## config.mk

```make
export PLATFORM = ihp-sg13g2
export DESIGN_NAME = s27_bist_ctrl
export DESIGN_NICKNAME = d
export VERILOG_FILES = /design/src/rtl/s27_bist_ctrl.sv
export SDC_FILE = /design/constraint.sdc
export NUM_CORES = 1
export LEC_CHECK = 0
export BUFFER_PORTS_ARGS = -buffer_cell sg13g2_buf_2
export CAP_MARGIN = 40
export CORE_ASPECT_RATIO = 1.5
export CORE_UTILIZATION = 41
export CTS_CLUSTER_SIZE = 6
export DETAILED_ROUTE_END_ITERATION = 7
export HOLD_SLACK_MARGIN = 0.02
export PLACE_DENSITY = 0.63
export SYNTH_ARGS = -nofsm -noshare
export SYNTH_HDL_FRONTEND = slang
export SYNTH_SLANG_ARGS = --single-unit
```

## constraint.sdc

```tcl
create_clock -name ck_i -period 1.4 [get_ports ck_i]
set_input_delay 0.14 -clock ck_i [delete_from_list [all_inputs] [get_ports ck_i]]
set_output_delay 0.14 -clock ck_i [all_outputs]
set_load 0.02 [all_outputs]
```

## src/rtl/s27_bist_ctrl.sv

```systemverilog
// Scan BIST sequencer for the s27 core: LFSR-driven shift/capture patterns,
// MISR compaction of scan-out and G17, and a signature check against GOLDEN.
module s27_bist_ctrl #(
  parameter int          N_PATTERNS = 15,
  parameter int          CHAIN_LEN  = 3,
  parameter logic [7:0]  LFSR_SEED  = 8'h01,
  parameter logic [7:0]  MISR_POLY  = 8'h1D,
  parameter logic [7:0]  GOLDEN     = 8'h00
) (
  input  logic       ck_i,
  input  logic       rst_i,
  input  logic       start_i,
  output logic [3:0] pi_out_o,
  output logic       se_o,
  output logic       si_o,
  input  logic       so_i,
  input  logic       po_in_i,
  output logic       busy_o,
  output logic       done_o,
  output logic       pass_o,
  output logic [7:0] signature_o
);

  localparam logic [7:0] SEED_EFF = (LFSR_SEED == 8'h00) ? 8'h01 : LFSR_SEED;
  localparam int BW = (CHAIN_LEN > 1) ? $clog2(CHAIN_LEN) : 1;
  localparam int PW = (N_PATTERNS > 1) ? $clog2(N_PATTERNS) : 1;
  localparam logic [BW-1:0] BIT_LAST = BW'(CHAIN_LEN - 1);
  localparam logic [PW-1:0] PAT_LAST = PW'(N_PATTERNS - 1);

  typedef enum logic [2:0] {
    S_IDLE, S_SHIFT, S_CAPTURE, S_UNLOAD, S_DONE
  } state_t;

  state_t        state_q, state_d;
  logic [7:0]    lfsr_q, lfsr_d;
  logic [7:0]    misr_q, misr_d;
  logic [BW-1:0] bit_q, bit_d;
  logic [PW-1:0] pat_q, pat_d;
  logic [3:0]    pi_q, pi_d;
  logic          se_q, se_d;
  logic          si_q, si_d;
  logic          busy_q, busy_d;
  logic          done_q, done_d;
  logic          pass_q, pass_d;
  logic [7:0]    sig_q, sig_d;

  function automatic logic [7:0] lfsr_next(input logic [7:0] l);
    return {l[0] ^ l[2] ^ l[3] ^ l[4], l[7:1]};
  endfunction

  function automatic logic [7:0] misr_next(input logic [7:0] m, input logic b);
    return {m[6:0], 1'b0} ^ ((m[7] ^ b) ? MISR_POLY : 8'h00);
  endfunction

  always_comb begin
    state_d = state_q;
    lfsr_d  = lfsr_q;
    misr_d  = misr_q;
    bit_d   = bit_q;
    pat_d   = pat_q;
    pi_d    = pi_q;
    se_d    = 1'b0;
    si_d    = 1'b0;
    busy_d  = busy_q;
    done_d  = done_q;
    pass_d  = pass_q;
    sig_d   = sig_q;
    case (state_q)
      S_IDLE, S_DONE: begin
        if (start_i) begin
          state_d = S_SHIFT;
          misr_d  = 8'h00;
          bit_d   = '0;
          pat_d   = '0;
          si_d    = SEED_EFF[0];
          lfsr_d  = lfsr_next(SEED_EFF);
          se_d    = 1'b1;
          busy_d  = 1'b1;
          done_d  = 1'b0;
        end
      end
      S_SHIFT: begin
        // Chain holds unknown pre-run data while the first pattern loads.
        if (pat_q != '0) misr_d = misr_next(misr_q, so_i);
        lfsr_d = lfsr_next(lfsr_q);
        if (bit_q == BIT_LAST) begin
          state_d = S_CAPTURE;
          pi_d    = lfsr_q[3:0];
        end else begin
          bit_d = bit_q + 1'b1;
          se_d  = 1'b1;
          si_d  = lfsr_q[0];
        end
      end
      S_CAPTURE: begin
        misr_d = misr_next(misr_q, po_in_i);
        bit_d  = '0;
        se_d   = 1'b1;
        if (pat_q != PAT_LAST) begin
          state_d = S_SHIFT;
          pat_d   = pat_q + 1'b1;
          si_d    = lfsr_q[0];
          lfsr_d  = lfsr_next(lfsr_q);
        end else begin
          state_d = S_UNLOAD;
        end
      end
      S_UNLOAD: begin
        misr_d = misr_next(misr_q, so_i);
        if (bit_q == BIT_LAST) begin
          state_d = S_DONE;
          busy_d  = 1'b0;
          done_d  = 1'b1;
          sig_d   = misr_d;
          pass_d  = (misr_d == GOLDEN);
        end else begin
          bit_d = bit_q + 1'b1;
          se_d  = 1'b1;
        end
      end
      default: state_d = S_IDLE;
    endcase
  end

  always_ff @(posedge ck_i or posedge rst_i) begin
    if (rst_i) begin
      state_q <= S_IDLE;
      lfsr_q  <= SEED_EFF;
      misr_q  <= 8'h00;
      bit_q   <= '0;
      pat_q   <= '0;
      pi_q    <= 4'h0;
      se_q    <= 1'b0;
      si_q    <= 1'b0;
      busy_q  <= 1'b0;
      done_q  <= 1'b0;
      pass_q  <= 1'b0;
      sig_q   <= 8'h00;
    end else begin
      state_q <= state_d;
      lfsr_q  <= lfsr_d;
      misr_q  <= misr_d;
      bit_q   <= bit_d;
      pat_q   <= pat_d;
      pi_q    <= pi_d;
      se_q    <= se_d;
      si_q    <= si_d;
      busy_q  <= busy_d;
      done_q  <= done_d;
      pass_q  <= pass_d;
      sig_q   <= sig_d;
    end
  end

  assign pi_out_o    = pi_q;
  assign se_o        = se_q;
  assign si_o        = si_q;
  assign busy_o      = busy_q;
  assign done_o      = done_q;
  assign pass_o      = pass_q;
  assign signature_o = sig_q;

endmodule
```

## ihp-sg13g2_excerpts/config.mk

```make
# From ihp-sg13g2/config.mk (excerpt)
# A value set with ?= is a default, which the design's own settings replace.
export DONT_USE_CELLS += \
sg13g2_lgcp_1 \
sg13g2_sighold \
sg13g2_slgcp_1 \
sg13g2_dfrbp_2
export IO_PLACER_V ?= Metal2
export IO_PLACER_H ?= Metal3
export MIN_ROUTING_LAYER    ?= Metal2
export MAX_ROUTING_LAYER    ?= Metal5
```

## ihp-sg13g2_excerpts/tech.lef

```lef
# From ihp-sg13g2/lef/sg13g2_tech.lef (excerpt)
LAYER Metal2
  TYPE ROUTING ;
  DIRECTION VERTICAL ;
  PITCH 0.48 ;
  WIDTH 0.20 ;
END Metal2
LAYER Metal3
  TYPE ROUTING ;
  DIRECTION HORIZONTAL ;
  PITCH 0.42 ;
  WIDTH 0.20 ;
END Metal3
LAYER Metal4
  TYPE ROUTING ;
  DIRECTION VERTICAL ;
  PITCH 0.48 ;
  WIDTH 0.20 ;
END Metal4
LAYER Metal5
  TYPE ROUTING ;
  DIRECTION HORIZONTAL ;
  PITCH 0.42 ;
  WIDTH 0.20 ;
END Metal5
# From ihp-sg13g2/lef/sg13g2_stdcell.lef (excerpt)
SITE CoreSite
  CLASS CORE ;
  SIZE 0.48 BY 3.78 ;
END CoreSite
```

## ihp-sg13g2_excerpts/setRC.tcl

```tcl
# From ihp-sg13g2/setRC.tcl (excerpt)
# kohm/um and pF/um, for estimates until the routed wires are extracted.
set_layer_rc -layer Metal2 -resistance 2.53519E-03 -capacitance 1.69121E-04
set_layer_rc -layer Metal3 -resistance 1.54329E-03 -capacitance 1.82832E-04
set_layer_rc -layer Metal4 -resistance 6.31424E-04 -capacitance 1.66454E-04
set_layer_rc -layer Metal5 -resistance 6.84051E-04 -capacitance 8.57431E-05
set_wire_rc -signal -resistance 2.07259E-03 -capacitance 1.73072E-04
set_wire_rc -clock -resistance 2.48603E-03 -capacitance 1.44812E-04
```

## ihp-sg13g2_excerpts/cells.lib

```liberty
/* Parts of the Liberty data used for synthesis and timing (excerpt, values as in the source).
   Cells: for some kinds of gate, the type with the most total area after synthesis of run 1. Some
   cells of the worst setup path after layout of run 1 are included. Delay tables are given for some
   arcs of that path, cut to the rows and columns near its slews and loads. Where several tables fit
   an arc's edges, the slowest sets its delay; tables that set no delay on this path are left out.
   Other cells, attributes and tables are omitted. */
/* ihp-sg13g2/lib/sg13g2_stdcell_typ_1p20V_25C.lib */
library (sg13g2_stdcell_typ_1p20V_25C) {
  delay_model : table_lookup;
  capacitive_load_unit (1,pf);
  leakage_power_unit : "1pW";
  time_unit : "1ns";
  voltage_unit : "1V";
  input_threshold_pct_fall : 50;
  input_threshold_pct_rise : 50;
  nom_temperature : 25;
  nom_voltage : 1.2;
  output_threshold_pct_fall : 50;
  output_threshold_pct_rise : 50;
  slew_lower_threshold_pct_fall : 20;
  slew_lower_threshold_pct_rise : 20;
  slew_upper_threshold_pct_fall : 80;
  slew_upper_threshold_pct_rise : 80;
  operating_conditions (sg13g2_stdcell_typ_1p20V_25C) {
    process : 1;
    temperature : 25;
    voltage : 1.2;
  }
  lu_table_template (TIMING_DELAY_7x7ds1) {
    variable_1 : input_net_transition;
    variable_2 : total_output_net_capacitance;
  }
  cell (sg13g2_a21o_1) {
    area : 12.7008;
    cell_leakage_power : 158.296;
    pin (X) {
      direction : "output";
      function : "((A1*A2)+B1)";
      timing () {
        related_pin : "B1";
        timing_sense : positive_unate;
        timing_type : combinational;
        when : "(A1 * !A2)";
        cell_rise (TIMING_DELAY_7x7ds1) {
          index_1 ("0.0186, 0.0966");
          index_2 ("0.001, 0.0234");
          values ( \
            "0.0528939, 0.119182", \
            "0.0869486, 0.154797" \
          );
        }
      }
    }
    pin (A1) {
      direction : "input";
      capacitance : 0.00271758;
    }
    pin (A2) {
      direction : "input";
      capacitance : 0.00280734;
    }
    pin (B1) {
      direction : "input";
      capacitance : 0.00263163;
    }
  }
  cell (sg13g2_and2_1) {
    area : 9.072;
    pin (X) {
      direction : "output";
      function : "(A*B)";
      timing () {
        related_pin : "B";
        timing_sense : positive_unate;
        timing_type : combinational;
        cell_rise (TIMING_DELAY_7x7ds1) {
          index_1 ("0.0186, 0.0966");
          index_2 ("0.001, 0.0234");
          values ( \
            "0.0708644, 0.139707", \
            "0.101782, 0.171414" \
          );
        }
      }
    }
    pin (A) {
      direction : "input";
      capacitance : 0.00254256;
    }
    pin (B) {
      direction : "input";
      capacitance : 0.00253612;
    }
  }
  cell (sg13g2_buf_2) {
    area : 9.072;
    pin (X) {
      direction : "output";
      function : "A";
      timing () {
        related_pin : "A";
        timing_sense : positive_unate;
        timing_type : combinational;
        cell_rise (TIMING_DELAY_7x7ds1) {
          index_1 ("0.3294, 0.6408");
          index_2 ("0.001, 0.0468");
          values ( \
            "0.152792, 0.229717", \
            "0.200937, 0.287749" \
          );
        }
      }
    }
    pin (A) {
      direction : "input";
      capacitance : 0.00261926;
    }
  }
  cell (sg13g2_dfrbpq_1) {
    area : 48.9888;
    cell_leakage_power : 510.516;
    pin (Q) {
      direction : "output";
      function : "IQ";
      timing () {
        related_pin : "CLK";
        timing_sense : non_unate;
        timing_type : rising_edge;
        cell_fall (TIMING_DELAY_7x7ds1) {
          index_1 ("0.0186, 0.0966");
          index_2 ("0.001, 0.0234, 0.039, 0.0648");
          values ( \
            "0.154285, 0.209118, 0.243731, 0.300859", \
            "0.191894, 0.246853, 0.281603, 0.338701" \
          );
        }
      }
    }
    pin (CLK) {
      direction : "input";
      capacitance : 0.00276968;
    }
    pin (D) {
      direction : "input";
      capacitance : 0.00141962;
    }
    pin (RESET_B) {
      direction : "input";
      capacitance : 0.00508666;
    }
    ff (IQ,IQN) {
      clear : "RESET_B'";
      clocked_on : "CLK";
      next_state : "D";
    }
  }
  cell (sg13g2_mux2_1) {
    area : 18.144;
    cell_leakage_power : 246.339;
    pin (X) {
      direction : "output";
      function : "(!S*A0)+(S*A1)";
    }
    pin (A0) {
      direction : "input";
      capacitance : 0.00278055;
    }
    pin (A1) {
      direction : "input";
      capacitance : 0.00288461;
    }
    pin (S) {
      direction : "input";
      capacitance : 0.00505031;
    }
  }
  cell (sg13g2_or4_1) {
    area : 14.5152;
    pin (X) {
      direction : "output";
      function : "(A+B+C+D)";
      timing () {
        related_pin : "C";
        timing_sense : positive_unate;
        timing_type : combinational;
        cell_fall (TIMING_DELAY_7x7ds1) {
          index_1 ("0.0186, 0.0966");
          index_2 ("0.001, 0.0234");
          values ( \
            "0.166238, 0.252877", \
            "0.191865, 0.279143" \
          );
        }
      }
    }
    pin (A) {
      direction : "input";
      capacitance : 0.00258785;
    }
    pin (B) {
      direction : "input";
      capacitance : 0.00249715;
    }
    pin (C) {
      direction : "input";
      capacitance : 0.00246439;
    }
    pin (D) {
      direction : "input";
      capacitance : 0.00238229;
    }
  }
  cell (sg13g2_xnor2_1) {
    area : 14.5152;
    cell_leakage_power : 194.767;
    pin (Y) {
      direction : "output";
      function : "!(A^B)";
    }
    pin (A) {
      direction : "input";
      capacitance : 0.00562179;
    }
    pin (B) {
      direction : "input";
      capacitance : 0.00508831;
    }
  }
}
```

[The excerpt's cells in the synthesized netlist of run 1]
Cells by type
  dfrbpq_1: number 42, area of all instances 2057.5 µm²
  a21o_1: number 19, area of all instances 241.3 µm²
  mux2_1: number 11, area of all instances 199.6 µm²
  xnor2_1: number 10, area of all instances 145.2 µm²
  buf_2: number 5, area of all instances 45.4 µm²
  and2_1: number 4, area of all instances 36.3 µm²
  or4_1: number 1, area of all instances 14.5 µm²
  other types (19): number 109, area of all instances 999.6 µm²
  total: number 201, area of all instances 3739.3 µm²

[Cell delays on the worst setup path of the routed design of run 1]
Loads are pin plus wire capacitance. Wire resistance can move a delay away from a plain table lookup.
Start of the path
  kind: register to register
  clock arrival at the launching flip-flop: 0.2256 ns
Arcs
  dfrbpq_1: arc CLK to Q, edge in and out rise to fall, wire delay to the input 0.0000 ns, slew at the input 0.0448 ns, fanout 7, output load 0.0243 pF, cell delay 0.2237 ns, output arrival 0.4493 ns
  or4_1: arc C to X, edge in and out fall to fall, wire delay to the input 0.0002 ns, slew at the input 0.0804 ns, fanout 2, output load 0.0102 pF, cell delay 0.2223 ns, output arrival 0.6718 ns
  a221oi_1: arc B1 to Y, edge in and out fall to rise, wire delay to the input 0.0001 ns, slew at the input 0.0635 ns, fanout 6, output load 0.0237 pF, cell delay 0.3161 ns, output arrival 0.9880 ns
  buf_2: arc A to X, edge in and out rise to rise, wire delay to the input 0.0003 ns, slew at the input 0.3493 ns, fanout 7, output load 0.0296 pF, cell delay 0.2040 ns, output arrival 1.1923 ns
  and2_1: arc B to X, edge in and out rise to rise, wire delay to the input 0.0002 ns, slew at the input 0.0778 ns, fanout 1, output load 0.0033 pF, cell delay 0.1014 ns, output arrival 1.2939 ns
  a21o_1: arc B1 to X, edge in and out rise to rise, wire delay to the input 0.0000 ns, slew at the input 0.0306 ns, fanout 1, output load 0.0021 pF, cell delay 0.0614 ns, output arrival 1.3553 ns
End of the path
  data arrival time: 1.3553 ns
  required time: 1.5128 ns
  slack: 0.1575 ns

==> results of run 1 <==
[logic make-up (layout without fill, tap and decap cells)]
| family | Yosys count | count (layout) | share of synthesized area (%) |
|---|---|---|---|
| buffers and inverters | 35 | 81 | 6.36 |
| AOI/OAI and AO/OA | 54 | 54 | 16.9 |
| DFF | 42 | 42 | 55.0 |
| and+or+nand+nor | 48 | 48 | 12.1 |
| xor gates and xnor gates | 11 | 11 | 4.27 |
| muxes | 11 | 11 | 5.34 |
[state kept, by name (all words and copies together) (netlist names)]
name and flops:
pi_out_o 4, busy_o 1, si_o 1, misr_q 8, signature_o 8, se_o 1, pass_o 1, pat_q 4
lfsr_q 8, done_o 1, bit_q 2, state_q 3
[routing by layer]
layer / global-route usage, % / vias to the layer above / part of all wire (%)
Metal1: - / 834 / -
Metal2: 14.7 / 715 / 58
Metal3: 6.79 / 46 / 39
Metal4: 0 / 2 / 2.9
Metal5: 0 / - / 0.18
[critical path, cell delays in order, from the launching register on]
cell and delay [ns]:
dfrbpq_1 0.22, or4_1 0.22, a221oi_1 0.32, buf_2 0.20, and2_1 0.10, a21o_1 0.06
[synthesized netlist by cell type]
cell type  count
a21o_1        19
a21oi_1       13
a221oi_1      12
a22oi_1        4
and2_1         4
and3_1         3
buf_1          6
buf_2          5
buf_8          1
dfrbpq_1      42
inv_1         23
mux2_1        11
nand2_1        3
nand2b_1       5
nand3_1       11
nand4_1        2
nor2_1         5
nor2b_1        3
nor2b_2        1
nor3_1         4
nor4_1         5
o21ai_1        6
or2_1          1
or4_1          1
xnor2_1       10
xor2_1         1
[layout make-up]
cell class	instances	area (um^2)	share of cell area, %
Inverter	23	125	3.02
Clock buffer	9	131	3.15
Timing Repair Buffer	43	359	8.66
Sequential cell	42	2060	49.6
Multi-Input combinational cell	124	1440	34.8
Clock inverter	6	32.7	0.787
[through the flow]
stage          setup slack, ns  utilization (%)  hold slack, ns
2_1_floorplan            0.320                -           0.258
6_report                 0.157             47.3           0.184
3_5_place_dp             0.184             45.5           0.280
5_1_grt                 0.0302             47.3           0.186
4_1_cts                  0.165             47.3           0.165
3_3_place_gp             0.218             45.5           0.278
[where the power goes]
group,switching [mW],internal [mW]
clock network,0.274,0.249
registers,0.0873,1.73
logic,0.141,0.142
total,0.503,2.12
[worst paths after layout]
check                      cells past startpoint      start              to
max                                            5   pat_q[1]       misr_q[1]
max reg2reg                                    5   pat_q[1]       misr_q[1]
min                                            4    start_i      state_q[2]
min reg2reg                                    1  lfsr_q[1]       lfsr_q[0]
min in group asynchronous                      2      rst_i       lfsr_q[3]
max in group asynchronous                      4      rst_i  signature_o[5]
==> impl_metrics.tcl, run 1 <==
set metrics [dict create \
    status "finished, final reports clean" \
    grt_pass1_wl_um 9790 \
    netlist_instances 201 \
    synth_cell_types 26 \
    dr.pass1.iters 5 \
    routed_wl_um 6010 \
    die_w_um 113 \
    total_power_mw 2.63 \
    pwr_density_cell_nw_per_um2 633 \
    crit_fanout 7 \
    nNetsFinal 248 \
    final.period_utilization_pct 88.8 \
    synthesis.area_um2 3740 \
    cts_buffers 9 \
    grt_pass1_vias 1531 \
    worstSetupPathType "register to register" \
    gp_congestion 0.443 \
    drive_gt1_share_pct 14.6 \
    cp_data_arrival_time_ns 1.36 \
    ios 22 \
    num_vias 1597 \
    core_area_um2 8760 \
    yosysTopAreaCellShare_pct 55.0 \
    nWellTaps 0 \
    crit_required_ns 1.51 \
    cts_tree "done" \
    fillers 523 \
    cts.sinks 42 \
    die_h_um 152 \
    synth_nets 206 \
    stdcell_area_um2 4150 \
    layout_commonest_cell "dfrbpq_1" \
    syn_avg_cell_area_um2 18.6 \
    grt_start_max_net_pins 9 \
    ir_drop_uv 3390 \
    ys_seq_area_share_pct 55.0 \
    relSlewSlack_pct 86.1 \
    drv_fanout 0 \
    place_hpwl_um 4650 \
    finalSetupViolations 0 \
    fin_setup_tns_ns 0 \
    cts.clk_slew.worst_paths_ns 0.04 \
    drc 0 \
    final_cells 247 \
    synth.largest_area_cell "dfrbpq_1" \
    diodes 0 \
    wl_per_cell_um 24.3 \
    wl_metal2_um 3460 \
    hp-class "primary input to register" \
    layout_common_cells "42 x dfrbpq_1, 29 x inv_1, 26 x buf_2" \
    dp.cells 232 \
    synth_area_leaders "dfrbpq_1 55%, a21o_1 6.5%, mux2_1 5.3%" \
    fmax_ghz 0.805 \
    worst_setup_path_start_kind "register" \
    finalMaxSlewViolations 0 \
    cap_violations 0 \
    antenna_found_initial 0 \
    postCtsHoldBufs 0 \
    grt-ovfl-total 0 \
    cts_buffer_depth 2 \
    root_buffer "buf_4" \
    clock_skew_ns 0.00408 \
    io_buffers 21 \
    viasPerCell 6.47 \
    period_needed_ns 1.24 \
    wl_metal3_um 2360 \
    endpoint_kind "register" \
    worst_pin_slew_ns 0.349 \
    p_leak_nw 306 \
    num_rows 30 \
    die_area_um2 17200 \
    start_util_pct 42.7 \
    r2r_slack_ns 0.16 \
    rsz0062_at_grt "no" \
    hold_violations 0 \
    clk_latency_ns 0.23 \
    antenna_left 0 \
    synth-seq-cells 42 \
    htree_num_levels 3 \
    cts_resized 0 \
    wl_metal4_um 176 \
    placed_area_um2 3990 \
    track_usage_pct 5.18 \
    yosysWarningCount 1 \
    postCtsSetupBuffers 0 \
    syn2layout_area_growth_pct 11.0 \
    drt_iter0_markers 114 \
]
No activity file was read; power rests on OpenSTA's default activity.
==> run 2, diff against run 1 <==
Settings changed: CTS_CLUSTER_DIAMETER set to 50, PLACE_DENSITY 0.63 to unset.
==> impl_metrics.tcl, run 2 (synthesized netlist as in run 1, its figures left out) <==
set metrics [dict create \
    cts.clk_slew.worst_paths_ns 0.05 \
    fmax_ghz 0.844 \
    hp-start "start_i" \
    hp-class "primary input to register" \
    final_cells 246 \
    wl_per_cell_um 25.1 \
    r2r_slack_ns 0.21 \
    drt_iter0_markers 100 \
    metal2_usage_pct 14.2 \
    grt-ovfl-total 0 \
    num_rows 30 \
    grtUsagemetal4_pct 0 \
    final.period_utilization_pct 84.7 \
    cp_data_arrival_time_ns 1.30 \
    wl_metal3_um 2510 \
    hold_violations 0 \
    io_buffers 21 \
    core_area_um2 8760 \
    grt_pass1_wl_um 10000 \
    crit_required_ns 1.52 \
    die_area_um2 17200 \
    worst_pin_slew_ns 0.342 \
    layout_common_cells "42 x dfrbpq_1, 29 x inv_1, 24 x buf_2" \
    finalSetupViolations 0 \
    wl_metal4_um 102 \
    grt_pass1_vias 1607 \
    antenna_left 0 \
    syn2layout_area_growth_pct 10.7 \
    die_w_um 113 \
    cts_resized 0 \
    ios 22 \
    worstReg2RegEnd "misr_q[1]" \
    min_to "state_q[2]" \
    worstHoldPathCells 4 \
    antenna_found_initial 0 \
    pwr_density_cell_nw_per_um2 634 \
    ir_drop_uv 3760 \
    cts_buffer_depth 2 \
    grt_start_max_net_pins 9 \
    die_h_um 152 \
    routed_wl_um 6180 \
    root_buffer "buf_4" \
    drv_fanout 0 \
    drive_gt1_share_pct 13.8 \
    layout_commonest_cell "dfrbpq_1" \
    cap_violations 0 \
    clock_skew_ns 0.00752 \
    r2r_cells 6 \
    worst_setup_path_start_kind "register" \
    nWellTaps 0 \
    start_util_pct 42.7 \
    cts_buffers 9 \
    nNetsFinal 247 \
    worstSetupPathType "register to register" \
    rsz0062_at_grt "no" \
    diodes 0 \
    track_usage_pct 5.33 \
    postCtsHoldBufs 0 \
    dr.pass1.iters 4 \
    clk_latency_ns 0.23 \
    num_vias 1573 \
    crit_fanout 8 \
    busiest_layer "Metal2" \
    finalMaxSlewViolations 0 \
    cts.sinks 42 \
    postCtsSetupBuffers 0 \
    relSlewSlack_pct 86.4 \
    dp.cells 231 \
    period_needed_ns 1.19 \
    place_hpwl_um 4670 \
    status "finished, final reports clean" \
    drc 0 \
    gp_congestion 0.443 \
    grt_use_metal3_pct 7.69 \
    cts_tree "done" \
    r2r-start "state_q[0]" \
    endpoint_kind "register" \
    viasPerCell 6.39 \
    wl_metal2_um 3560 \
    fin_setup_tns_ns 0 \
    htree_num_levels 3 \
    p_leak_nw 308 \
]
-- run 2: cell types whose count changed in the layout (fill, tap and decap cells not counted) --
cell   previous run  this run
buf_2            26        24
buf_1            17        18
-- run 2: how the worst max path moves through the flow --
stage | from | endpoint | slack, ns | cells after the start
after global placement | state_q[0] | misr_q[1] | 0.25 | 6
after detailed placement | state_q[0] | misr_q[1] | 0.24 | 6
after global routing | state_q[0] | misr_q[0] | 0.07 | 6
after floorplan | rst_i | bit_q[0] | 0.32 | 1
after CTS | state_q[0] | misr_q[1] | 0.21 | 6
final | state_q[0] | misr_q[1] | 0.21 | 6
-- run 2: layout make-up --
cell class | count | area [um^2]
Fill cell | 520 | 4620
Sequential cell | 42 | 2060
Multi-Input combinational cell | 124 | 1440
Timing Repair Buffer | 42 | 348
Clock buffer | 9 | 131
Inverter | 23 | 125
Clock inverter | 6 | 32.7
-- run 2: report_power, final --
part / internal [mW] / switching [mW] / total, mW
Combinational: 0.142 / 0.141 / 0.282
Clock: 0.249 / 0.275 / 0.524
Sequential: 1.73 / 0.0856 / 1.82
-- run 2: metrics by stage --
step / setup WS, ns / cell area [um^2] / total power, mW / utilization (%) / hold WS (ns)
floorplan: 0.320 / 3740 / 2.04 / - / 0.258
global placement: 0.253 / 3980 / 2.12 / 45.4 / 0.280
detailed placement: 0.236 / 3980 / 2.12 / 45.4 / 0.280
CTS: 0.207 / 4140 / 2.65 / 47.2 / 0.152
global route: 0.0685 / 4140 / 2.75 / 47.2 / 0.156
finish: 0.215 / 4140 / 2.62 / 47.2 / 0.164
-- run 2: critical path, cell delays in order, from the launching register on --
cell and delay [ns]:
dfrbpq_1 0.26, buf_1 0.18, nor2_1 0.09, a221oi_1 0.19, buf_1 0.18, and2_1 0.12
a21o_1 0.06
-- run 2: per-layer routing --
metal | vias up | share of wire (%)
Metal3 | 23 | 41
Metal4 | 0 | 1.7
Metal5 | - | 0
Metal1 | 830 | -
Metal2 | 720 | 58
==> run 3, diff against run 2 <==
Clock period 1.4 ns to 1.1 ns, I/O delays scaled along.
==> impl_metrics.tcl, run 3 (synthesized netlist as in run 1, its figures left out) <==
set metrics [dict create \
    antenna_left 0 \
    layout_common_cells "39 x dfrbpq_1, 29 x inv_1, 29 x buf_2, 29 x buf_1, 18 x a21o_1" \
    wl_per_cell_um 24.1 \
    rsz0062_at_grt "yes" \
    finalSetupViolations 0 \
    htree_num_levels 3 \
    grt_use_metal3_pct 7.28 \
    io_buffers 21 \
    antenna_found_initial 0 \
    num_vias 1623 \
    place_ws_ns -0.0121 \
    cts_buffer_depth 2 \
    diodes 0 \
    status "finished, final reports clean" \
    drt_iter0_markers 149 \
    final.period_utilization_pct 99.2 \
    fin_setup_tns_ns 0 \
    finalMaxSlewViolations 0 \
    start_util_pct 42.7 \
    worst_setup_path_start_kind "register" \
    drive_gt1_share_pct 17.1 \
    grt_pass1_vias 1622 \
    crit_required_ns 1.22 \
    track_usage_pct 5.43 \
    dr.pass1.iters 4 \
    drv_fanout 0 \
    dp.cells 241 \
    p_leak_nw 308 \
    startpoint "pat_q[0]" \
    cts.clk_slew.worst_paths_ns 0.05 \
    hold_violations 0 \
    fmax_ghz 0.917 \
    gp_congestion 0.443 \
    cp_data_arrival_time_ns 1.21 \
    grt_pass1_wl_um 10100 \
    fin_util_pct 49.0 \
    fin_ws_ns 0.00924 \
    busiest_layer "Metal2" \
    worstSetupPathType "register to register" \
    grtUsagemetal4_pct 0 \
    die_h_um 152 \
    core_area_um2 8760 \
    cts_tree "done" \
    viasPerCell 6.17 \
    crit_fanout 6 \
    grt-ovfl-total 0 \
    holdWs_ns 0.132 \
    final_cells 263 \
    drc 0 \
    nWellTaps 0 \
    cts.sinks 42 \
    worst_pin_slew_ns 0.318 \
    nNetsFinal 264 \
    die_area_um2 17200 \
    relSlewSlack_pct 87.3 \
    metal2_usage_pct 15.2 \
    r2r_cells 5 \
    syn2layout_area_growth_pct 14.8 \
    ir_drop_uv 3820 \
    hp-start "start_i" \
    pwr_density_cell_nw_per_um2 790 \
    layout_commonest_cell "dfrbpq_1" \
    root_buffer "buf_4" \
    die_w_um 113 \
    ios 22 \
    endpoint_kind "register" \
    cts_buffers 9 \
    num_rows 30 \
    worstHoldPathCells 4 \
    clk_latency_ns 0.24 \
    period_needed_ns 1.09 \
    cap_violations 0 \
    clock_skew_ns 0.0111 \
    routed_wl_um 6340 \
    r2r-start "pat_q[0]" \
    hp-class "primary input to register" \
    place_hpwl_um 4770 \
    grt_start_max_net_pins 9 \
]
run 3: worst paths after layout:
path | end | slack, ns
max | misr_q[1] | 0.009
min in group asynchronous | misr_q[1] | 0.23
min | state_q[2] | 0.13
max reg2reg | misr_q[1] | 0.009
min reg2reg | busy_o | 0.30
max in group asynchronous | misr_q[6] | 0.56
run 3: routing by layer:
metal	wire length (um)	vias up
Metal1	-	864
Metal5	0	-
Metal2	3770	728
Metal3	2480	31
Metal4	94	0
run 3: final cells by class:
type	instances	area, um^2
clock inverters	6	32.7
multi-input cells	124	1450
fillers	481	4470
clock buffers	9	131
inverters	23	125
flip-flops and latches	42	2060
repair buffers	59	497
run 3: power breakdown:
part           total [mW]  switching, mW  internal (mW)
Sequential           2.31         0.0979           2.21
Combinational       0.403          0.212          0.191
Clock               0.683          0.366          0.317
run 3: worst max-delay path: stages, from the launching register on:
cell	delay, ns
dfrbpq_2	0.20
or4_1	0.22
a221oi_1	0.21
buf_2	0.16
and2_1	0.10
a21o_1	0.07
run 3: metrics by stage:
step | power, mW | cell area [um^2]
after floorplan | 2.59 | 3740
after global placement | 2.71 | 4070
after detailed placement | 2.72 | 4070
after CTS | 3.40 | 4250
after global routing | 3.53 | 4290
final | 3.39 | 4290
run 3: what timing repair did:
action,in CTS,in global routing
hold buffers,0,0
endpoints found under the setup margin,1,18
setup buffers,2,5
gates resized for setup,1,7
cloned,0,0
pin swaps,0,5
